--- config.mk ---
export PLATFORM = ihp-sg13g2
export DESIGN_NAME = control_sequencer_flat
export DESIGN_NICKNAME = d
export VERILOG_FILES = /design/src/rtl/control_sequencer_if.sv /design/src/rtl/control_sequencer.sv /design/src/flat_wrapper.sv
export SDC_FILE = /design/constraint.sdc
export NUM_CORES = 1
export LEC_CHECK = 0
export ABC_CLOCK_PERIOD_IN_PS = 3310
export BUFFER_PORTS_ARGS = -buffer_cell sg13g2_buf_2
export CAP_MARGIN = 20
export CORE_MARGIN = 20
export CORE_UTILIZATION = 51
export CTS_CLUSTER_SIZE = 4
export DETAILED_ROUTE_END_ITERATION = 10
export PLACE_DENSITY = 0.88
export SYNTH_ARGS = -nofsm -noshare
export SYNTH_HDL_FRONTEND = slang
export SYNTH_SLANG_ARGS = --single-unit
--- constraint.sdc ---
create_clock -name Clock -period 3.31 [get_ports Clock]
set_input_delay 0.331 -clock Clock [delete_from_list [all_inputs] [get_ports Clock]]
set_output_delay 0.331 -clock Clock [all_outputs]
set_load 0.02 [all_outputs]
--- src/rtl/control_sequencer_if.sv ---
// rtl/control_sequencer_if.sv - control-signal interface between the sequencer and the Mini SRC datapath
interface control_sequencer_if;
  logic [31:0] IR;
  logic        BranchOut;
  logic        Stop;
  logic        Run;
  logic        PCout, Zlowout, Zhighout, MDRout, LOout, HIout, InPortout, Cout, BAout;
  logic        PCin, IRin, MARin, MDRin, Yin, Zin, LOin, HIin, CONin, OutPortIn, Rin;
  logic        Gra, Grb, Grc, Rout;
  logic        Read, Write, IncPC;
  logic        ADD, SUB, MUL, DIV, AND, OR, SHR, SHRA, SHL, ROR, ROL, NEG, NOT;
  logic        Clear_dp;

  modport master (
    input  IR, BranchOut, Stop,
    output Run,
    output PCout, Zlowout, Zhighout, MDRout, LOout, HIout, InPortout, Cout, BAout,
    output PCin, IRin, MARin, MDRin, Yin, Zin, LOin, HIin, CONin, OutPortIn, Rin,
    output Gra, Grb, Grc, Rout, Read, Write, IncPC,
    output ADD, SUB, MUL, DIV, AND, OR, SHR, SHRA, SHL, ROR, ROL, NEG, NOT,
    output Clear_dp
  );

  modport slave (
    output IR, BranchOut, Stop,
    input  Run,
    input  PCout, Zlowout, Zhighout, MDRout, LOout, HIout, InPortout, Cout, BAout,
    input  PCin, IRin, MARin, MDRin, Yin, Zin, LOin, HIin, CONin, OutPortIn, Rin,
    input  Gra, Grb, Grc, Rout, Read, Write, IncPC,
    input  ADD, SUB, MUL, DIV, AND, OR, SHR, SHRA, SHL, ROR, ROL, NEG, NOT,
    input  Clear_dp
  );
endinterface

--- src/rtl/control_sequencer.sv ---
// rtl/control_sequencer.sv - hardwired T0-T7 control unit for the Mini SRC datapath
module control_sequencer #(
  parameter bit ILLEGAL_HALT = 1'b0
) (
  input logic                 Clock,
  input logic                 Clear,
  control_sequencer_if.master cs
);
  typedef enum logic [3:0] {
    S_RST, S_T0, S_T1, S_T2, S_T3, S_T4, S_T5, S_T6, S_T7, S_PAUSE, S_HALT
  } state_t;

  typedef struct packed {
    logic PCout, Zlowout, Zhighout, MDRout, LOout, HIout, InPortout, Cout, BAout;
    logic PCin, IRin, MARin, MDRin, Yin, Zin, LOin, HIin, CONin, OutPortIn, Rin;
    logic Gra, Grb, Grc, Rout, Read, Write, IncPC;
    logic ADD, SUB, MUL, DIV, AND, OR, SHR, SHRA, SHL, ROR, ROL, NEG, NOT;
  } ctrl_t;

  state_t     state;
  state_t     last_step;
  ctrl_t      c;
  logic       halt_op;
  logic       use_op;
  logic [4:0] op;
  logic       unused_ir;

  assign op        = cs.IR[31:27];
  assign unused_ir = ^cs.IR[26:0];

  always_comb begin
    last_step = S_T3;
    case (op) inside
      5'd1, [5'd3:5'd14]:                last_step = S_T5;
      5'd0:                              last_step = S_T7;
      5'd2, 5'd15, 5'd16, 5'd19:         last_step = S_T6;
      5'd17, 5'd18:                      last_step = S_T4;
      default:                           last_step = S_T3;
    endcase
  end

  assign halt_op = (op == 5'd27) ||
                   (ILLEGAL_HALT && ((op == 5'd21) || (op >= 5'd28)));

  always_ff @(posedge Clock or negedge Clear) begin
    if (!Clear) begin
      state <= S_RST;
    end else begin
      case (state)
        S_RST, S_T0, S_T1, S_T2: state <= state_t'(state + 4'd1);
        S_PAUSE:                 if (!cs.Stop) state <= S_T0;
        S_HALT:                  state <= S_HALT;
        default: begin
          // Stop is only looked at on the edge that closes an instruction
          if (state == S_T3 && halt_op)  state <= S_HALT;
          else if (state == last_step)   state <= cs.Stop ? S_PAUSE : S_T0;
          else                           state <= state_t'(state + 4'd1);
        end
      endcase
    end
  end

  always_comb begin
    c      = '0;
    use_op = 1'b0;
    case (state)
      S_T0: begin c.PCout = 1'b1; c.MARin = 1'b1; c.IncPC = 1'b1; c.Zin = 1'b1; end
      S_T1: begin c.Zlowout = 1'b1; c.PCin = 1'b1; c.Read = 1'b1; c.MDRin = 1'b1; end
      S_T2: begin c.MDRout = 1'b1; c.IRin = 1'b1; end
      S_T3: case (op) inside
        [5'd3:5'd14]:  begin c.Grb = 1'b1; c.Rout = 1'b1; c.Yin = 1'b1; end
        [5'd0:5'd2]:   begin c.Grb = 1'b1; c.BAout = 1'b1; c.Yin = 1'b1; end
        5'd15, 5'd16:  begin c.Gra = 1'b1; c.Rout = 1'b1; c.Yin = 1'b1; end
        5'd17, 5'd18:  begin c.Grb = 1'b1; c.Rout = 1'b1; c.Zin = 1'b1; use_op = 1'b1; end
        5'd19:         begin c.Gra = 1'b1; c.Rout = 1'b1; c.CONin = 1'b1; end
        5'd20:         begin c.Gra = 1'b1; c.Rout = 1'b1; c.PCin = 1'b1; end
        5'd22:         begin c.InPortout = 1'b1; c.Gra = 1'b1; c.Rin = 1'b1; end
        5'd23:         begin c.Gra = 1'b1; c.Rout = 1'b1; c.OutPortIn = 1'b1; end
        5'd24:         begin c.HIout = 1'b1; c.Gra = 1'b1; c.Rin = 1'b1; end
        5'd25:         begin c.LOout = 1'b1; c.Gra = 1'b1; c.Rin = 1'b1; end
        default:       ;
      endcase
      S_T4: case (op) inside
        [5'd3:5'd11]:  begin c.Grc = 1'b1; c.Rout = 1'b1; c.Zin = 1'b1; use_op = 1'b1; end
        [5'd12:5'd14]: begin c.Cout = 1'b1; c.Zin = 1'b1; use_op = 1'b1; end
        [5'd0:5'd2]:   begin c.Cout = 1'b1; c.ADD = 1'b1; c.Zin = 1'b1; end
        5'd15, 5'd16:  begin c.Grb = 1'b1; c.Rout = 1'b1; c.Zin = 1'b1; use_op = 1'b1; end
        5'd17, 5'd18:  begin c.Zlowout = 1'b1; c.Gra = 1'b1; c.Rin = 1'b1; end
        5'd19:         begin c.PCout = 1'b1; c.Yin = 1'b1; end
        default:       ;
      endcase
      S_T5: case (op) inside
        5'd1, [5'd3:5'd14]: begin c.Zlowout = 1'b1; c.Gra = 1'b1; c.Rin = 1'b1; end
        5'd0, 5'd2:    begin c.Zlowout = 1'b1; c.MARin = 1'b1; end
        5'd15, 5'd16:  begin c.Zlowout = 1'b1; c.LOin = 1'b1; end
        5'd19:         begin c.Cout = 1'b1; c.ADD = 1'b1; c.Zin = 1'b1; end
        default:       ;
      endcase
      S_T6: case (op)
        5'd0:          begin c.Read = 1'b1; c.MDRin = 1'b1; end
        5'd2:          begin c.Gra = 1'b1; c.Rout = 1'b1; c.Write = 1'b1; end
        5'd15, 5'd16:  begin c.Zhighout = 1'b1; c.HIin = 1'b1; end
        // the only Mealy term: branch target loads PC when the CON flop says so
        5'd19:         begin c.Zlowout = cs.BranchOut; c.PCin = cs.BranchOut; end
        default:       ;
      endcase
      S_T7: if (op == 5'd0) begin c.MDRout = 1'b1; c.Gra = 1'b1; c.Rin = 1'b1; end
      default: ;
    endcase
    if (use_op) begin
      case (op)
        5'd3, 5'd12: c.ADD  = 1'b1;
        5'd4:        c.SUB  = 1'b1;
        5'd5, 5'd13: c.AND  = 1'b1;
        5'd6, 5'd14: c.OR   = 1'b1;
        5'd7:        c.ROR  = 1'b1;
        5'd8:        c.ROL  = 1'b1;
        5'd9:        c.SHR  = 1'b1;
        5'd10:       c.SHRA = 1'b1;
        5'd11:       c.SHL  = 1'b1;
        5'd15:       c.DIV  = 1'b1;
        5'd16:       c.MUL  = 1'b1;
        5'd17:       c.NEG  = 1'b1;
        5'd18:       c.NOT  = 1'b1;
        default:     ;
      endcase
    end
  end

  assign cs.Run      = (state >= S_T0) && (state <= S_T7);
  assign cs.Clear_dp = ~Clear;

  assign cs.PCout = c.PCout;   assign cs.Zlowout = c.Zlowout;     assign cs.Zhighout = c.Zhighout;
  assign cs.MDRout = c.MDRout; assign cs.LOout = c.LOout;         assign cs.HIout = c.HIout;
  assign cs.InPortout = c.InPortout; assign cs.Cout = c.Cout;     assign cs.BAout = c.BAout;
  assign cs.PCin = c.PCin;     assign cs.IRin = c.IRin;           assign cs.MARin = c.MARin;
  assign cs.MDRin = c.MDRin;   assign cs.Yin = c.Yin;             assign cs.Zin = c.Zin;
  assign cs.LOin = c.LOin;     assign cs.HIin = c.HIin;           assign cs.CONin = c.CONin;
  assign cs.OutPortIn = c.OutPortIn; assign cs.Rin = c.Rin;
  assign cs.Gra = c.Gra;       assign cs.Grb = c.Grb;             assign cs.Grc = c.Grc;
  assign cs.Rout = c.Rout;     assign cs.Read = c.Read;           assign cs.Write = c.Write;
  assign cs.IncPC = c.IncPC;
  assign cs.ADD = c.ADD;       assign cs.SUB = c.SUB;             assign cs.MUL = c.MUL;
  assign cs.DIV = c.DIV;       assign cs.AND = c.AND;             assign cs.OR = c.OR;
  assign cs.SHR = c.SHR;       assign cs.SHRA = c.SHRA;           assign cs.SHL = c.SHL;
  assign cs.ROR = c.ROR;       assign cs.ROL = c.ROL;             assign cs.NEG = c.NEG;
  assign cs.NOT = c.NOT;
endmodule

--- src/flat_wrapper.sv ---
// flat-port wrapper written by rule: the top's interface ports become plain ports
module control_sequencer_flat 
#(
  parameter bit ILLEGAL_HALT = 1'b0
)
  (Clock, Clear, cs_IR, cs_BranchOut, cs_Stop, cs_Run, cs_PCout, cs_Zlowout, cs_Zhighout, cs_MDRout, cs_LOout, cs_HIout, cs_InPortout, cs_Cout, cs_BAout, cs_PCin, cs_IRin, cs_MARin, cs_MDRin, cs_Yin, cs_Zin, cs_LOin, cs_HIin, cs_CONin, cs_OutPortIn, cs_Rin, cs_Gra, cs_Grb, cs_Grc, cs_Rout, cs_Read, cs_Write, cs_IncPC, cs_ADD, cs_SUB, cs_MUL, cs_DIV, cs_AND, cs_OR, cs_SHR, cs_SHRA, cs_SHL, cs_ROR, cs_ROL, cs_NEG, cs_NOT, cs_Clear_dp);
  control_sequencer_if cs_i ();
  input logic Clock;
  input logic Clear;
  input wire logic [$bits(cs_i.IR)-1:0] cs_IR;
  input wire logic [$bits(cs_i.BranchOut)-1:0] cs_BranchOut;
  input wire logic [$bits(cs_i.Stop)-1:0] cs_Stop;
  output wire logic [$bits(cs_i.Run)-1:0] cs_Run;
  output wire logic [$bits(cs_i.PCout)-1:0] cs_PCout;
  output wire logic [$bits(cs_i.Zlowout)-1:0] cs_Zlowout;
  output wire logic [$bits(cs_i.Zhighout)-1:0] cs_Zhighout;
  output wire logic [$bits(cs_i.MDRout)-1:0] cs_MDRout;
  output wire logic [$bits(cs_i.LOout)-1:0] cs_LOout;
  output wire logic [$bits(cs_i.HIout)-1:0] cs_HIout;
  output wire logic [$bits(cs_i.InPortout)-1:0] cs_InPortout;
  output wire logic [$bits(cs_i.Cout)-1:0] cs_Cout;
  output wire logic [$bits(cs_i.BAout)-1:0] cs_BAout;
  output wire logic [$bits(cs_i.PCin)-1:0] cs_PCin;
  output wire logic [$bits(cs_i.IRin)-1:0] cs_IRin;
  output wire logic [$bits(cs_i.MARin)-1:0] cs_MARin;
  output wire logic [$bits(cs_i.MDRin)-1:0] cs_MDRin;
  output wire logic [$bits(cs_i.Yin)-1:0] cs_Yin;
  output wire logic [$bits(cs_i.Zin)-1:0] cs_Zin;
  output wire logic [$bits(cs_i.LOin)-1:0] cs_LOin;
  output wire logic [$bits(cs_i.HIin)-1:0] cs_HIin;
  output wire logic [$bits(cs_i.CONin)-1:0] cs_CONin;
  output wire logic [$bits(cs_i.OutPortIn)-1:0] cs_OutPortIn;
  output wire logic [$bits(cs_i.Rin)-1:0] cs_Rin;
  output wire logic [$bits(cs_i.Gra)-1:0] cs_Gra;
  output wire logic [$bits(cs_i.Grb)-1:0] cs_Grb;
  output wire logic [$bits(cs_i.Grc)-1:0] cs_Grc;
  output wire logic [$bits(cs_i.Rout)-1:0] cs_Rout;
  output wire logic [$bits(cs_i.Read)-1:0] cs_Read;
  output wire logic [$bits(cs_i.Write)-1:0] cs_Write;
  output wire logic [$bits(cs_i.IncPC)-1:0] cs_IncPC;
  output wire logic [$bits(cs_i.ADD)-1:0] cs_ADD;
  output wire logic [$bits(cs_i.SUB)-1:0] cs_SUB;
  output wire logic [$bits(cs_i.MUL)-1:0] cs_MUL;
  output wire logic [$bits(cs_i.DIV)-1:0] cs_DIV;
  output wire logic [$bits(cs_i.AND)-1:0] cs_AND;
  output wire logic [$bits(cs_i.OR)-1:0] cs_OR;
  output wire logic [$bits(cs_i.SHR)-1:0] cs_SHR;
  output wire logic [$bits(cs_i.SHRA)-1:0] cs_SHRA;
  output wire logic [$bits(cs_i.SHL)-1:0] cs_SHL;
  output wire logic [$bits(cs_i.ROR)-1:0] cs_ROR;
  output wire logic [$bits(cs_i.ROL)-1:0] cs_ROL;
  output wire logic [$bits(cs_i.NEG)-1:0] cs_NEG;
  output wire logic [$bits(cs_i.NOT)-1:0] cs_NOT;
  output wire logic [$bits(cs_i.Clear_dp)-1:0] cs_Clear_dp;
  assign cs_i.IR = cs_IR;
  assign cs_i.BranchOut = cs_BranchOut;
  assign cs_i.Stop = cs_Stop;
  assign cs_Run = cs_i.Run;
  assign cs_PCout = cs_i.PCout;
  assign cs_Zlowout = cs_i.Zlowout;
  assign cs_Zhighout = cs_i.Zhighout;
  assign cs_MDRout = cs_i.MDRout;
  assign cs_LOout = cs_i.LOout;
  assign cs_HIout = cs_i.HIout;
  assign cs_InPortout = cs_i.InPortout;
  assign cs_Cout = cs_i.Cout;
  assign cs_BAout = cs_i.BAout;
  assign cs_PCin = cs_i.PCin;
  assign cs_IRin = cs_i.IRin;
  assign cs_MARin = cs_i.MARin;
  assign cs_MDRin = cs_i.MDRin;
  assign cs_Yin = cs_i.Yin;
  assign cs_Zin = cs_i.Zin;
  assign cs_LOin = cs_i.LOin;
  assign cs_HIin = cs_i.HIin;
  assign cs_CONin = cs_i.CONin;
  assign cs_OutPortIn = cs_i.OutPortIn;
  assign cs_Rin = cs_i.Rin;
  assign cs_Gra = cs_i.Gra;
  assign cs_Grb = cs_i.Grb;
  assign cs_Grc = cs_i.Grc;
  assign cs_Rout = cs_i.Rout;
  assign cs_Read = cs_i.Read;
  assign cs_Write = cs_i.Write;
  assign cs_IncPC = cs_i.IncPC;
  assign cs_ADD = cs_i.ADD;
  assign cs_SUB = cs_i.SUB;
  assign cs_MUL = cs_i.MUL;
  assign cs_DIV = cs_i.DIV;
  assign cs_AND = cs_i.AND;
  assign cs_OR = cs_i.OR;
  assign cs_SHR = cs_i.SHR;
  assign cs_SHRA = cs_i.SHRA;
  assign cs_SHL = cs_i.SHL;
  assign cs_ROR = cs_i.ROR;
  assign cs_ROL = cs_i.ROL;
  assign cs_NEG = cs_i.NEG;
  assign cs_NOT = cs_i.NOT;
  assign cs_Clear_dp = cs_i.Clear_dp;
  control_sequencer #(.ILLEGAL_HALT(ILLEGAL_HALT)) u_core (.Clock(Clock), .Clear(Clear), .cs(cs_i));
endmodule
=== After elaboration in Yosys (flattened, before gate mapping) ===
Index checks and enable logic that the tools add are counted.

* Word-level logic and storage cells: 227
* ROM bits: 0
* Bits in latches: 0
* Bits in registers: 4
* Input port bits: 36
* Output and inout bits: 42
* Memories: 0
* RAM bits: 0

* Shifts and indexed selects: 0
* Reductions and logical operators: 17
* Add/sub/neg operators: 1
* Divide/modulo/power cells: 0
* Muxes and demuxes: 162
* Magnitude comparators: 8
* Equal/unequal tests: 37
* $mul: 0
* Bitwise operators: 1

{| class="wikitable"
|+ Operators with widths
! kind !! number
|-
| 1-bit two-way mux || 129
|-
| 5-bit equality test (second input constant) || 10
|-
| 5-bit by 4-bit equality test with 1-bit output (second input constant) || 8
|-
| 4-bit two-way mux || 6
|-
| 5-bit by 3-bit equality test with 1-bit output (second input constant) || 4
|-
| 2-bit two-way mux || 9
|-
| 1-bit case mux with 2 select lines || 9
|-
| 4-bit by 3-bit equality test with 1-bit output (second input constant) || 4
|-
| 2-bit OR reduction || 7
|-
| 13-bit two-way mux || 1
|-
| 4-bit equality test (second input constant) || 3
|-
| 1-bit case mux with 4 select lines || 3
|-
| 4-bit case mux with 3 select lines || 1
|-
| 5-bit by 2-bit equality test with 1-bit output (second input constant) || 2
|-
| 5-bit by 4-bit <= comparator with 1-bit output (second input constant) || 2
|-
| 4-bit by 2-bit equality test with 1-bit output (second input constant) || 2
|-
| 4-bit OR reduction || 2
|-
| 1-bit logical AND || 6
|-
| 1-bit case mux with 3 select lines || 2
|-
| 5-bit by 1-bit equality test with 1-bit output (second input constant) || 1
|-
| 5-bit by 1-bit greater-or-equal comparator with 1-bit output (second input constant) || 1
|-
| 5-bit by 2-bit greater-or-equal comparator with 1-bit output (second input constant) || 1
|-
| 5-bit by 4-bit greater-or-equal comparator with 1-bit output (second input constant) || 1
|-
| 5-bit by 2-bit <= comparator with 1-bit output (second input constant) || 1
|-
| 11 further kinds || 11
|}

=== Logic depth before layout (Yosys ltp) ===
* Word-level depth: 12
* Depth in mapped cells: 8
* Mapped depth without buffers: 6

=== Least setup slack after synthesis ===
No wires, ideal clock.

* Kind: input to output
* From: input port cs_IR[30]
* To: output port cs_NEG
* Slack: 1.711 ns
* Required time: 2.979 ns
* Buffers on the path: 1
* Stages: 7
* Data arrival time: 1.268 ns
* Cell sequence: buf_4 -> nor2_2 -> nand2_1 -> a21o_1 -> or2_1 -> and2_1 -> nor3_1

* Cells in the longest elaborated chain, start to end: 8
* Elaborated cells between the ends (all ways): 27
* Classes of those cells: order compare: 6; eq/ne: 4; mux: 11; reduce/logical: 6

{| class="wikitable"
|+ RTL lines
! what !! RTL line !! text
|-
| start, declared || flat_wrapper.sv:10 || <nowiki>input wire logic [$bits(cs_i.IR)-1:0] cs_IR;</nowiki>
|-
| parallel branches: the longest is 7 deep, another holds 5-bit by 1-bit greater-or-equal comparator with 1-bit output || -- ||
|-
| 13-bit two-way mux (*) || control_sequencer.sv:110 || <nowiki>if (use_op) begin</nowiki>
|-
| end, declared || flat_wrapper.sv:52 || <nowiki>output wire logic [$bits(cs_i.NEG)-1:0] cs_NEG;</nowiki>
|}

Every way passes the cells marked *.

=== Worst setup path in the final report ===
* From: input port cs_IR[28]
* To: output port cs_ROR

* Cells in the longest elaborated chain, start to end: 8
* Elaborated cells between the ends (all ways): 28
* Classes of those cells: order compare: 6; eq/ne: 5; mux: 11; reduce/logical: 6

{| class="wikitable"
|+ RTL lines
! what !! RTL line !! text
|-
| parallel branches: the longest is 7 deep, another holds 5-bit by 1-bit greater-or-equal comparator with 1-bit output || -- ||
|-
| 13-bit two-way mux (*) || control_sequencer.sv:110 ||
|-
| end, declared || flat_wrapper.sv:50 || <nowiki>output wire logic [$bits(cs_i.ROR)-1:0] cs_ROR;</nowiki>
|}

Marks and branches as above.

==> results.toml <==
[worst_setup_path]
crit_fanout = 8
cp.arrival_ps = 1560
cp-start-kind = "primary input"
required_ps = 2980
path_class = "in2out"
endpoint_kind = "primary output"

[sta]
drv_fanout = 0
period_share = 0.5718
timing.hold.ws_ps = 409.8
period_minus_slack_ps = 1893
slew_headroom = 0.9074
finClkSkew_ps = 0.2431
tightest_slew_ps = 232.2
report.final.setup_viol = 0
fmax_ghz = 0.5284
finalSetupTns_ps = 0
rsz0062_at_grt = "no"
maxSlewViolCount = 0
hold_violations = 0

[clock_tree]
insertion_delay_ps = 130
cts_inserted_buffers = 3
clk_pin_slew_ps = 30
clk_path_buf_depth = 2
post_cts_resized = 0
cts_max_level = 1
postCtsSetupRepairBufs = 0
cts_hold_buffers = 0
cts.sinks = 4
cts_root_buffer = "buf_2"
cts_tree = "done"

[finish]
largest_reg_flops = 4
largestRegisters = "u_core.state x4"
fillCellCount = 231
finish.net_count = 291
area_growth_pct = 18.16
stdcell_count = 253
register_area_sq_um = 196.0
layout-drive-gt1-share = 0.2253
diodes = 0
regMostFlops = "u_core.state"
multiInputGateArea_sq_um = 1642

[floorplan]
die_x_um = 104.0
core-area_sq_um = 3832
tap_cells = 0
start_util = 0.5450
die-height_um = 104.0
dieArea_sq_um = 10810
boundaryPins = 78
num_rows = 16

[synth]
synth_area_leaders = "nor2_1, o21ai_1, dfrbpq_1, nand2_1, buf_4"
ys_types = 31
synth_area_sq_um = 2088
netlist_top_cells_count = "nor2_1, o21ai_1, nand2_1"
yosysTopAreaCell = "nor2_1"
synth_flop_cell = "dfrbpq_1"
synth_seq_area_share = 0.09384
avgSynthCellArea_sq_um = 10.29
yosysTopAreaCellShare = 0.1112
mappedNetlistNets = 239
synth_warnings = 1
yosys_register_bits = 4
synth_most_common_cell = "nor2_1"
netlist_instances = 203

[route]
drc = 0
totalWireLength_um = 5575
ant_nets = 0
post_drt_wl_per_cell_um = 22.04
viasPerCell = 6.055
via_count = 1532
drtIter0Drc = 163
first_pass_iters = 4

[grt]
grt_start_max_net_pins = 9
grt_pass1_vias = 1356
antenna_found_initial = 0
overflow = 0
grt_pass1_wl_um = 8575
track_usage = 0.06966

[pwr]
power_mw = 0.5275
power.density_nw_per_um2 = 213.8
ir_drop_v = 0.001477
p_leak_nw = 95.21

[place]
dp.cells = 250
io_buffers = 50
dp_hpwl_um = 4697
routabilityCongestion = 0.5027

[min_path]
hp-class = "in2async"

[run_status]
status = "finished, final reports clean"

[job]
maxCapViolations = 0
[final timing paths]
check	cells after the start	startpoint	slack, ps	to
max	9	cs_IR[28]	1420	cs_ROR
min	1	Clear	410	u_core.state[3]$_DFFE_PN0P_
max reg2reg	7	u_core.state[2]$_DFFE_PN0P_	1790	u_core.state[3]$_DFFE_PN0P_
min reg2reg	3	u_core.state[3]$_DFFE_PN0P_	450	u_core.state[3]$_DFFE_PN0P_
max in group asynchronous	1	Clear	2880	u_core.state[2]$_DFFE_PN0P_
min in group Clock	3	u_core.state[3]$_DFFE_PN0P_	450	u_core.state[3]$_DFFE_PN0P_
[through the flow]
step / utilization / worst slack, ps / area (sq um)
5_1_grt: 0.6439 / 1293 / 2468
4_1_cts: 0.6439 / 1431 / 2468
3_3_place_gp: 0.6368 / 1464 / 2440
3_5_place_dp: 0.6368 / 1433 / 2440
6_report: 0.6439 / 1417 / 2468
2_1_floorplan: - / 1711 / 2088
[layer usage]
| layer | share of wire | GRT usage | vias up | wire length (um) |
|---|---|---|---|---|
| Metal5 | 0 | 0 | - | 0 |
| Metal1 | - | - | 790 | - |
| Metal2 | 0.54 | 0.2008 | 673 | 2993 |
| Metal3 | 0.41 | 0.09284 | 69 | 2285 |
| Metal4 | 0.053 | 0 | 0 | 297 |
[final cells by class]
type / count / area share
multi-input cells: 174 / 0.6654
repair buffers: 66 / 0.2309
flip-flops and latches: 4 / 0.07941
inverters: 6 / 0.01324
clock buffers: 3 / 0.01103
[cell usage in the layout (no fill, tap or decap), drive strengths merged]
master,instances
and2,10
a22oi,3
nand4,1
nor3,10
nor4,3
or4,1
nand3b,5
mux2,4
a21o,4
nand2,17
a221oi,2
nand2b,6
nor2b,11
nor2,33
xnor2,3
inv,6
nand3,11
o21ai,23
buf,69
xor2,1
dfrbpq,4
and3,5
or2,9
a21oi,12
[where the power goes]
part | total [mW] | switching [mW] | internal, mW
Sequential | 0.116 | 0.0178 | 0.0981
Clock | 0.0276 | 0.00996 | 0.0176
Combinational | 0.384 | 0.233 | 0.151
Total | 0.527 | 0.261 | 0.266
[cells by family (layout without fill, tap and decap cells)]
logic type,Yosys count,count (layout),synth area share
flip-flops,4,4,0.09384
AND/OR/NAND/NOR,122,122,0.5170
multiplexers,4,4,0.03562
buffers and inverters,25,75,0.1199
XOR/XNOR,4,4,0.02780
AO/OA/AOI/OAI,44,44,0.2059
[worst max-delay path: stages]
cell and delay (ps):
buf_2 100, buf_1 150, nor2_1 230, nand3b_1 130, a21oi_1 100, o21ai_1 140
nor3_1 140, nor2b_1 130, buf_2 110
No activity file was read; power rests on OpenSTA's default activity.
